[config.mk]
export PLATFORM = ihp-sg13g2
export DESIGN_NAME = bsdeser
export DESIGN_NICKNAME = d
export VERILOG_FILES = /design/src/rtl/bsdeser.sv
export SDC_FILE = /design/constraint.sdc
export NUM_CORES = 1
export LEC_CHECK = 0
export ABC_AREA = 1
export BUFFER_PORTS_ARGS = -buffer_cell sg13g2_buf_1
export CORE_UTILIZATION = 45
export DETAILED_ROUTE_END_ITERATION = 10
export GPL_TIMING_DRIVEN = 0
export PLACE_DENSITY = 0.66
export RECOVER_POWER = 50
export SLEW_MARGIN = 20
export SYNTH_ARGS = -nofsm -noshare
export SYNTH_HDL_FRONTEND = slang
export SYNTH_SLANG_ARGS = --single-unit
[constraint.sdc]
create_clock -name clk -period 2.5 [get_ports clk]
set_input_delay 0.5 -clock clk [delete_from_list [all_inputs] [get_ports clk]]
set_output_delay 0.5 -clock clk [all_outputs]
set_load 0.05 [all_outputs]
[src/rtl/bsdeser.sv]
// Bit-serial to parallel deserializer.
// Collects LEN serial bits (LSB first, framed by isync on bit 0) into a word
// and hands it to a valid/ready consumer through a separate output register,
// so the next frame can start shifting while the previous word waits.
// The serial side never stalls. A word that completes while the output
// register still holds an unconsumed word is dropped and flagged in overrun.
//
// Handshake: a word on data is consumed in every clk where valid && ready.
// valid stays high and data stays stable until that happens. After
// consumption data keeps its last value, and valid falls unless a new word
// completes in the same clk.
module bsdeser #(
    parameter int LEN = 22
) (
    input  logic           clk,
    input  logic           reset,
    input  logic           is,
    input  logic           isync,
    input  logic           ready,
    output logic [LEN-1:0] data,
    output logic           valid,
    output logic           overrun,
    output logic [0:0]     state
);

    localparam int CW = $clog2(LEN);

    localparam logic [0:0] IDLE  = 1'b0;
    localparam logic [0:0] SHIFT = 1'b1;

    logic [LEN-1:0] sreg;
    logic [CW-1:0]  cnt;
    logic [LEN-1:0] word;
    logic           complete;
    logic           accept;

    // The last bit is still on 'is' in the completing clk, so the finished
    // word is the shift register with its top bit taken straight from 'is'.
    always_comb begin
        word          = sreg;
        word[LEN-1]   = is;
    end

    // A word completes on the last bit of a frame. An isync there is a
    // resync instead, and the partial word is thrown away.
    assign complete = (state == SHIFT) && !isync && (cnt == CW'(LEN - 1));
    assign accept   = !valid || ready;

    // Serial side: framing state machine, bit counter and shift register.
    always_ff @(posedge clk) begin
        if (reset) begin
            state <= IDLE;
            cnt   <= '0;
            sreg  <= '0;
        end else begin
            case (state)
                IDLE: begin
                    if (isync) begin
                        sreg[0] <= is;
                        cnt     <= CW'(1);
                        state   <= SHIFT;
                    end
                end
                SHIFT: begin
                    if (isync) begin
                        sreg[0] <= is;
                        cnt     <= CW'(1);
                    end else begin
                        sreg[cnt] <= is;
                        if (cnt == CW'(LEN - 1)) begin
                            cnt   <= '0;
                            state <= IDLE;
                        end else begin
                            cnt <= cnt + CW'(1);
                        end
                    end
                end
                default: begin
                    state <= IDLE;
                    cnt   <= '0;
                end
            endcase
        end
    end

    // Parallel side: output register, valid flag and sticky overrun.
    always_ff @(posedge clk) begin
        if (reset) begin
            data    <= '0;
            valid   <= 1'b0;
            overrun <= 1'b0;
        end else if (complete) begin
            if (accept) begin
                data  <= word;
                valid <= 1'b1;
            end else begin
                overrun <= 1'b1;
            end
        end else if (valid && ready) begin
            valid <= 1'b0;
        end
    end

endmodule

==> results of run 1 <==
## path summary, 6_finish.rpt
path | to | cells past startpoint
max reg2reg | data[16] | 8
max | data[12] | 11
min reg2reg | sreg[12] | 2
min | sreg[12] | 2
## cell usage after synthesis
cell,number,area [um^2]
nand3_1,12,109
inv_2,2,14.5
nand2_2,41,446
nor3_2,1,16.3
nor4_1,1,10.9
tiehi,1,7.26
nor2_2,5,54.4
dfrbpq_1,51,2500
inv_1,39,212
nand2b_1,2,18.1
a21oi_1,29,263
buf_16,1,45.4
nor3_1,36,327
nor2_1,14,102
nor2b_1,5,45.4
nand2_1,18,131
buf_8,7,165
xnor2_1,1,14.5
o21ai_1,2,18.1
inv_4,2,21.8
buf_1,5,36.3
nand3b_1,20,254
nor2b_2,19,241
buf_4,3,43.5
## cell families (layout without fill, tap and decap cells)
kind of cell / Yosys count / in the layout
buf+inv: 59 / 114
xor+xnor: 1 / 1
other cells: 1 / 51
flops: 51 / 51
compound gates: 31 / 31
simple gates: 174 / 174
## power groups by stage
| stage | registers, W | clock network [W] | logic [W] |
|---|---|---|---|
| floorplan | 0.00112 | 0 | 0.0000412 |
| global placement | 0.00112 | 0 | 0.0000551 |
| detailed placement | 0.00112 | 0 | 0.0000590 |
| CTS | 0.00111 | 0.000331 | 0.0000592 |
| global route | 0.00110 | 0.000363 | 0.0000650 |
| finish | 0.00111 | 0.000319 | 0.0000580 |
## layer usage
metal | up-vias | GRT usage [%] | share of wire (%)
Metal5 | - | 0 | 0
Metal1 | 1212 | - | -
Metal2 | 879 | 16.0 | 57
Metal4 | 0 | 0 | 1.9
Metal3 | 27 | 9.23 | 41
## flip-flops by register name (all words and copies together) (netlist names)
register,count
valid,1
sreg,21
data,22
state,1
cnt,5
overrun,1
## layout make-up
class	instances	area, um^2	share of cell area, %
plain buffers	16	283	4.81
clock buffers	9	131	2.22
clock inverters	5	27.2	0.462
inverters	43	241	4.10
multi-input cells	206	2040	34.6
flip-flops and latches	51	2500	42.4
tie cells	51	370	6.29
repair buffers	41	298	5.05
## critical path: cells and delay by family
family                 cells  cell delay [ns]
buffers and inverters      5             0.56
and+or+nand+nor            6             0.61
## stage by stage
step                setup WS (ns)  total power (W)
floorplan                    1.28          0.00117
global route                0.804          0.00153
CTS                          1.02          0.00150
global placement            0.950          0.00118
detailed placement          0.753          0.00118
finish                      0.937          0.00148
==> impl_metrics.tcl, run 1 <==
set metrics [dict create \
    place.port_buffers 28 \
    final.fill_count 671 \
    floorplan.die.height_um 141 \
    cts.htree.levels 3 \
    clk_root_buffer_cell "buf_4" \
    outcome "finished clean" \
    cap_viol_max_count 0 \
    netlist_instances 317 \
    max_clock_buf_depth 2 \
    fin_cells 422 \
    final_layout_size_suffix_gt1_share_pct 19.9 \
    setup.worst_path.end_class "flip-flop" \
    avgSynthCellArea_um2 16.1 \
    leakagePower_nw 325 \
    grt.overflow.total 0 \
    antenna_cells 0 \
    vias_after_detailed_routing 2118 \
    swShare_pct 15.2 \
    irDropWorstVdd_uv 7240 \
    synthToLayoutAreaGrowth_pct 15.6 \
    cts_made_buffers 9 \
    critPathArrivalTime_ns 1.68 \
    timing.final.setup_violations 0 \
    critical-path-slowest-cell "buf_1" \
    route.metal3.wl_um 3510 \
    synth_compound_gate_area_share_pct 5.52 \
    cts.hold.buffers_added 0 \
    synth_simple_gate_area_share_pct 34.4 \
    crit-reg2reg-launch "state" \
    max_clock_freq_mhz 640 \
    cellInternalPower_w 0.00126 \
    final.setup.tns_ns 0 \
    number_of_sinks_handled_by_clock_tree_synthesis 51 \
    drv_slew 0 \
    crit_path_max_incr_delay_ns 0.19 \
    worst-r2r-setup-slack_ns 1.03 \
    synth_comb_area_leader "simple AND/OR/NAND/NOR gates" \
    synthesis.area_um2 5090 \
    critical_path.startpoint_type "input port" \
    vias_in_the_first_global_route 2186 \
    post-route-drc-count 0 \
    dpl.cell_count 408 \
    taps 0 \
    final_hold_viol_count 0 \
    design.final.nets 424 \
    grt_max_degree 9 \
    core_region_area_um2 10800 \
    worst_setup_skew_after_layout_ns 0.00545 \
    hpwl_um 6590 \
    p_seq_share_pct 74.6 \
    worst_hold_slack_across_all_endpoints_ns 0.290 \
    gp_congestion 0.452 \
    switchingPower_w 0.000225 \
    placementRows 27 \
    grt_setup_unrepaired "false" \
    clk_pin_slew_worst_paths_ns 0.05 \
    firstDrtPassIters 4 \
    initial_utilization_pct 47.1 \
    maximum_net_fanout_on_the_critical_path 8 \
    metal4WireLength_um 158 \
    finalWirelength_um 8500 \
    postPlaceCellArea_um2 5760 \
    synthesized_area_fraction_occupied_by_xor_and_xnor_cells_pct 0.285 \
    design.die.area_um2 20000 \
    power-per-cell-area_nw_per_um2 252 \
    layout.cell_area.non_filler_um2 5890 \
    global_route_wire_length_before_repair_um 13500 \
    pins_over_their_fanout_limit 0 \
    ioPinCount 30 \
    timing.hold.worst.class "reg2reg" \
    worst_pin_slew_ns 0.416 \
    wire_per_inst_um 20.1 \
    finalCoreUtilization_pct 54.4 \
    drt.antenna.violating_nets 0 \
    layout.cells.most_common_list "dfrbpq_1, tiehi, buf_1" \
    synth_mux_area_share_pct 0 \
    cts_repair_resize_count 0 \
    dieWidth_um 141 \
    grt_antenna_before_repair 0 \
    finalCritPeriodShare_pct 62.5 \
    seq_area_frac_synth_pct 49.0 \
    post_synth_num_cell_types 24 \
    finalCriticalPeriod_ns 1.56 \
    cts_tree "built" \
    drt-metal2-wl_um 4830 \
    comb_power_share_pct 3.9 \
    slew-limit-headroom_pct 83.4 \
    post_drt_via_cell_ratio 5.02 \
    crit_path_start "isync" \
    ys_seq_elements 51 \
    critical_path.cell_chain "buf_1 > inv_1 > nand2_1 > nor2_2 > nand3_1 > buf_4 > buf_8 > buf_1 > nand2_2 > nand2_2 > nor2b_2" \
    cts.repair_timing.setup_buffer_count 0 \
    worstPathRequired_ns 2.62 \
    kind_of_critical_path "in2reg" \
    hold_start "sreg[12]" \
    worstSkewPairLatency_ns 0.24 \
    synth.yosys.warnings 1 \
    dr.first_iter.drc_count 84 \
    grt_use_total_pct 6.11 \
    clockPowerShare_pct 21.5 \
]
Note: power is estimated with default switching activity, not from simulation.
==> inputs of run 2 (changes only) <==
- PLACE_DENSITY: 0.66 -> 0.68
- clock period: 2.5 -> 1.35 ns (I/O delays scaled with it)
==> impl_metrics.tcl, run 2 (same netlist as run 1, synthesis figures left out) <==
set metrics [dict create \
    design.die.area_um2 20000 \
    synthToLayoutAreaGrowth_pct 16.6 \
    wire_per_inst_um 20.1 \
    comb_power_share_pct 4.0 \
    firstDrtPassIters 4 \
    route.metal3.wl_um 3570 \
    crit-reg2reg-launch "state" \
    cts_made_buffers 9 \
    hpwl_um 6640 \
    grt_setup_unrepaired "false" \
    taps 0 \
    grt.overflow.total 0 \
    setup.worst_path.end_class "flip-flop" \
    worstSkewPairLatency_ns 0.23 \
    floorplan.die.height_um 141 \
    gp_congestion 0.454 \
    drv_slew 0 \
    irDropWorstVdd_uv 4330 \
    crit_path_start "state" \
    cellInternalPower_w 0.00233 \
    cts.hold.buffers_added 0 \
    kind_of_critical_path "reg2reg" \
    crit_top_cell "nor2_2" \
    cpLargestDelayFamily "simple AND/OR/NAND/NOR gates" \
    finalCoreUtilization_pct 54.9 \
    placementRows 27 \
    timing.critical_path.buf_inv 3 \
    hold_start "isync" \
    cap_viol_max_count 0 \
    finalWirelength_um 8600 \
    metal4WireLength_um 122 \
    clk_pin_slew_worst_paths_ns 0.05 \
    max_clock_freq_mhz 810 \
    final_hold_viol_count 0 \
    clk_root_buffer_cell "buf_4" \
    post_drt_via_cell_ratio 5.15 \
    drt-metal2-wl_um 4870 \
    vias_in_the_first_global_route 2237 \
    core_region_area_um2 10800 \
    timing.hold.worst.class "in2reg" \
    finalCriticalPeriod_ns 1.23 \
    finalCritPeriodShare_pct 91.4 \
    place.port_buffers 28 \
    slew-limit-headroom_pct 82.8 \
    worstPathRequired_ns 1.48 \
    dr.first_iter.drc_count 85 \
    power-per-cell-area_nw_per_um2 463 \
    outcome "finished clean" \
    grt_use_total_pct 6.24 \
    critical-path-slowest-cell "dfrbpq_1" \
    critical_path.startpoint_type "flip-flop" \
    maximum_net_fanout_on_the_critical_path 8 \
    grt_antenna_before_repair 0 \
    cts.htree.levels 3 \
    worst_pin_slew_ns 0.431 \
    top_flop_regs "data (22), sreg (21), cnt (5)" \
    cts_tree "built" \
    final_power_w 0.00275 \
    grt_max_degree 9 \
    swShare_pct 15.3 \
    crit_path_max_incr_delay_ns 0.24 \
    timing.final.setup_violations 0 \
    leakagePower_nw 326 \
    antenna_cells 0 \
    largest_register_ff_count 22 \
    p_seq_share_pct 74.4 \
    critPathArrivalTime_ns 1.36 \
    ioPinCount 30 \
    regMostFlops "data" \
    vias_after_detailed_routing 2197 \
    pins_over_their_fanout_limit 0 \
    max_clock_buf_depth 2 \
    critical_path.cell_chain "inv_2 > nor2_2 > nand2_2 > nor2_2 > buf_8 > buf_1 > nand3_1 > nor2b_1" \
    number_of_sinks_handled_by_clock_tree_synthesis 51 \
    global_route_wire_length_before_repair_um 13800 \
    drt.antenna.violating_nets 0 \
    worst_setup_skew_after_layout_ns 0.00517 \
    design.final.nets 429 \
    clockPowerShare_pct 21.6 \
    final_layout_size_suffix_gt1_share_pct 21.5 \
    layout.cells.most_common_list "dfrbpq_1, tiehi, buf_1" \
    dieWidth_um 141 \
    post-route-drc-count 0 \
    initial_utilization_pct 47.1 \
    switchingPower_w 0.000421 \
]
## run 2: cell count changes in the layout (fill, tap and decap cells not counted), moves of 2 or more
cell / previous run / this run
inv_1: 46 / 44
nor2_1: 16 / 14
buf_2: 0 / 4
nor2_2: 3 / 5
## run 2: timing repair
action | 4_1_cts | 5_1_grt
setup buffers | 3 | 2
pin swaps | 3 | 1
gates resized for setup | 1 | 2
endpoints found under the setup margin | 12 | 18
hold endpoints to repair | 0 | 0
## run 2: path summary, 6_finish.rpt
kind	slack [ns]	end	cells after the start
worst max-delay path	0.12	data[0]	8
worst min-delay path	0.27	state	3
worst max register to register	0.12	data[0]	8
worst min register to register	0.29	sreg[13]	2
## run 2: worst reg2reg max path: stages (launching register included)
cell	delay, ns
dfrbpq_1	0.24
inv_2	0.08
nor2_2	0.10
nand2_2	0.08
nor2_2	0.10
buf_8	0.10
buf_1	0.15
nand3_1	0.18
nor2b_1	0.11
## run 2: cell type report
cell class	count	area, um^2
fill	641	4880
sequential	51	2500
multi-input combinational	206	2040
tie	51	370
timing repair buffer	46	341
buffer	16	283
inverter	43	249
clock buffer	9	131
clock inverter	5	27.2
## run 2: through the flow
step	TNS, ns	hold WS [ns]	cell area (um^2)	instances	setup slack, ns
after global routing	0	0.264	5940	427	0.0138
after CTS	0	0.266	5940	425	0.00793
after global placement	0	0.275	5660	395	0.0374
final	0	0.271	5940	427	0.116
after floorplan	0	0.262	5460	367	0.224
after detailed placement	-2.33	0.279	5760	408	-0.165
## run 2: power groups by stage
stage / sequential [W] / clock [W] / combinational, W
after CTS: 0.00205 / 0.000618 / 0.000109
after floorplan: 0.00208 / 0 / 0.0000763
final: 0.00205 / 0.000595 / 0.000110
after global routing: 0.00204 / 0.000676 / 0.000123
after detailed placement: 0.00208 / 0 / 0.000108
after global placement: 0.00208 / 0 / 0.000102
## run 2: routing by layer
layer | track usage [%] | share of wire, %
Metal4 | 0 | 1.4
Metal2 | 16.4 | 57
Metal5 | 0 | 0.41
Metal3 | 9.33 | 41
==> inputs of run 3 (changes only) <==
--- a/config.mk
+++ b/config.mk
@@ -12,5 +12,5 @@
 export GPL_TIMING_DRIVEN = 0
 export PLACE_DENSITY = 0.68
-export RECOVER_POWER = 50
+export RECOVER_POWER = 100
 export SLEW_MARGIN = 20
 export SYNTH_ARGS = -nofsm -noshare
==> constraint.sdc (replaced) <==
create_clock -name clk -period 1.35 [get_ports clk]
set_input_delay 0.27 -clock clk [delete_from_list [all_inputs] [get_ports clk]]
set_output_delay 0.27 -clock clk [all_outputs]
set_load 0.01 [all_outputs]
==> impl_metrics.tcl, run 3 (same netlist as run 1, synthesis figures left out) <==
set metrics [dict create \
    floorplan.die.height_um 141 \
    kind_of_critical_path "reg2reg" \
    vias_in_the_first_global_route 2237 \
    fin_ws_ns 0.119 \
    clockPowerShare_pct 21.7 \
    drv_slew 0 \
    max_clock_buf_depth 2 \
    regMostFlops "data" \
    grt_setup_unrepaired "false" \
    cts.hold.buffers_added 0 \
    dr.first_iter.drc_count 100 \
    swShare_pct 15.3 \
    clk_root_buffer_cell "buf_4" \
    wire_per_inst_um 20.2 \
    dieWidth_um 141 \
    clk_pin_slew_worst_paths_ns 0.05 \
    place_ws_ns -0.165 \
    critical_path.startpoint_type "flip-flop" \
    switchingPower_w 0.000421 \
    cellInternalPower_w 0.00233 \
    final.fill_count 642 \
    worst-r2r-setup-slack_ns 0.12 \
    hpwl_um 6640 \
    finalCritPeriodShare_pct 91.2 \
    timing.final.setup_violations 0 \
    critical_path.cell_chain "inv_2 > nor2_2 > nand2_2 > nor2_2 > buf_8 > buf_1 > nand3_1 > nor2b_1" \
    worst_setup_skew_after_layout_ns 0.00333 \
    worstSkewPairLatency_ns 0.23 \
    final_layout_size_suffix_gt1_share_pct 19.2 \
    timing.hold.worst.class "in2reg" \
    layout.cells.most_common_list "dfrbpq_1, tiehi, buf_1" \
    ioPinCount 30 \
    placementRows 27 \
    initial_utilization_pct 47.1 \
    design.die.area_um2 20000 \
    crit_top_cell "nor2_2" \
    taps 0 \
    worst_pin_slew_ns 0.424 \
    number_of_sinks_handled_by_clock_tree_synthesis 51 \
    leakagePower_nw 328 \
    comb_power_share_pct 3.9 \
    synthToLayoutAreaGrowth_pct 16.0 \
    setup.worst_path.end_class "flip-flop" \
    finalCriticalPeriod_ns 1.23 \
    gp_congestion 0.454 \
    crit_path_max_incr_delay_ns 0.24 \
    place.port_buffers 28 \
    crit-reg2reg-launch "state" \
    drt.antenna.violating_nets 0 \
    p_seq_share_pct 74.4 \
    critPathArrivalTime_ns 1.36 \
    critical-path-slowest-cell "dfrbpq_1" \
    maximum_net_fanout_on_the_critical_path 8 \
    global_route_wire_length_before_repair_um 13800 \
    cap_viol_max_count 0 \
    power-per-cell-area_nw_per_um2 466 \
    design.final.nets 429 \
    core_region_area_um2 10800 \
    worstPathRequired_ns 1.48 \
    final_hold_viol_count 0 \
    grt_max_degree 9 \
    firstDrtPassIters 4 \
    antenna_cells 0 \
    largest_register_ff_count 22 \
    post_drt_via_cell_ratio 5.10 \
    outcome "finished clean" \
    cts_made_buffers 9 \
    grt_use_total_pct 6.24 \
    crit_path_start "state" \
    cts.htree.levels 3 \
    pins_over_their_fanout_limit 0 \
    grt.overflow.total 0 \
    worst_hold_slack_across_all_endpoints_ns 0.271 \
    top_flop_regs "data (22), sreg (21), cnt (5)" \
    vias_after_detailed_routing 2177 \
    slew-limit-headroom_pct 83.1 \
    irDropWorstVdd_uv 4330 \
    max_clock_freq_mhz 812 \
    finalWirelength_um 8610 \
    grt_antenna_before_repair 0 \
    post-route-drc-count 0 \
    hold_start "isync" \
    cts_tree "built" \
]
-- run 3: final timing paths --
path                            endpoint  cells after the start
worst min-delay path               state                      3
worst max-delay path             data[0]                      8
worst min register to register  sreg[13]                      2
worst max register to register   data[0]                      8
-- run 3: layout make-up --
cell class                      count  area (um^2)  share of cell area [%]
Clock buffer                        9          131                    2.21
Timing Repair Buffer               46          337                    5.71
Inverter                           43          249                    4.21
Sequential cell                    51         2500                    42.3
Clock inverter                      5         27.2                   0.461
Buffer                             16          283                    4.79
Multi-Input combinational cell    206         2010                    34.1
Tie cell                           51          370                    6.26
-- run 3: worst max-delay path, delay by kind of cell (launching register included) --
kind / cells / cell delay, ns
flops: 1 / 0.24
buf+inv: 3 / 0.32
simple gates: 5 / 0.57
-- run 3: per-stage QoR --
stage                     setup TNS, ns  instances  power (W)  utilization [%]  instance area [um^2]
after floorplan                       0        367    0.00215                -                  5460
after global placement                0        395    0.00218             52.3                  5660
after detailed placement          -2.33        408    0.00218             53.2                  5760
after CTS                             0        425    0.00277             54.9                  5940
after global routing                  0        427    0.00284             54.6                  5910
final                                 0        427    0.00275             54.6                  5910
-- run 3: power by group through the flow --
stage	clock, W	sequential [W]	combinational (W)
after floorplan	0	0.00208	0.0000763
after global placement	0	0.00208	0.0000990
after detailed placement	0	0.00208	0.000106
after CTS	0.000618	0.00205	0.000106
after global routing	0.000676	0.00204	0.000119
final	0.000598	0.00205	0.000107
-- run 3: timing repair --
action	in CTS	in global routing
resized for setup	1	2
pin swaps	3	1
setup buffers	3	2
endpoints found under the setup margin	12	18
-- run 3: routing by layer --
metal	track usage, %	wire (um)	up-vias
Metal1	-	-	1214
Metal4	0	89	0
Metal3	9.33	3600	14
Metal2	16.4	4930	949
Metal5	0	0	-
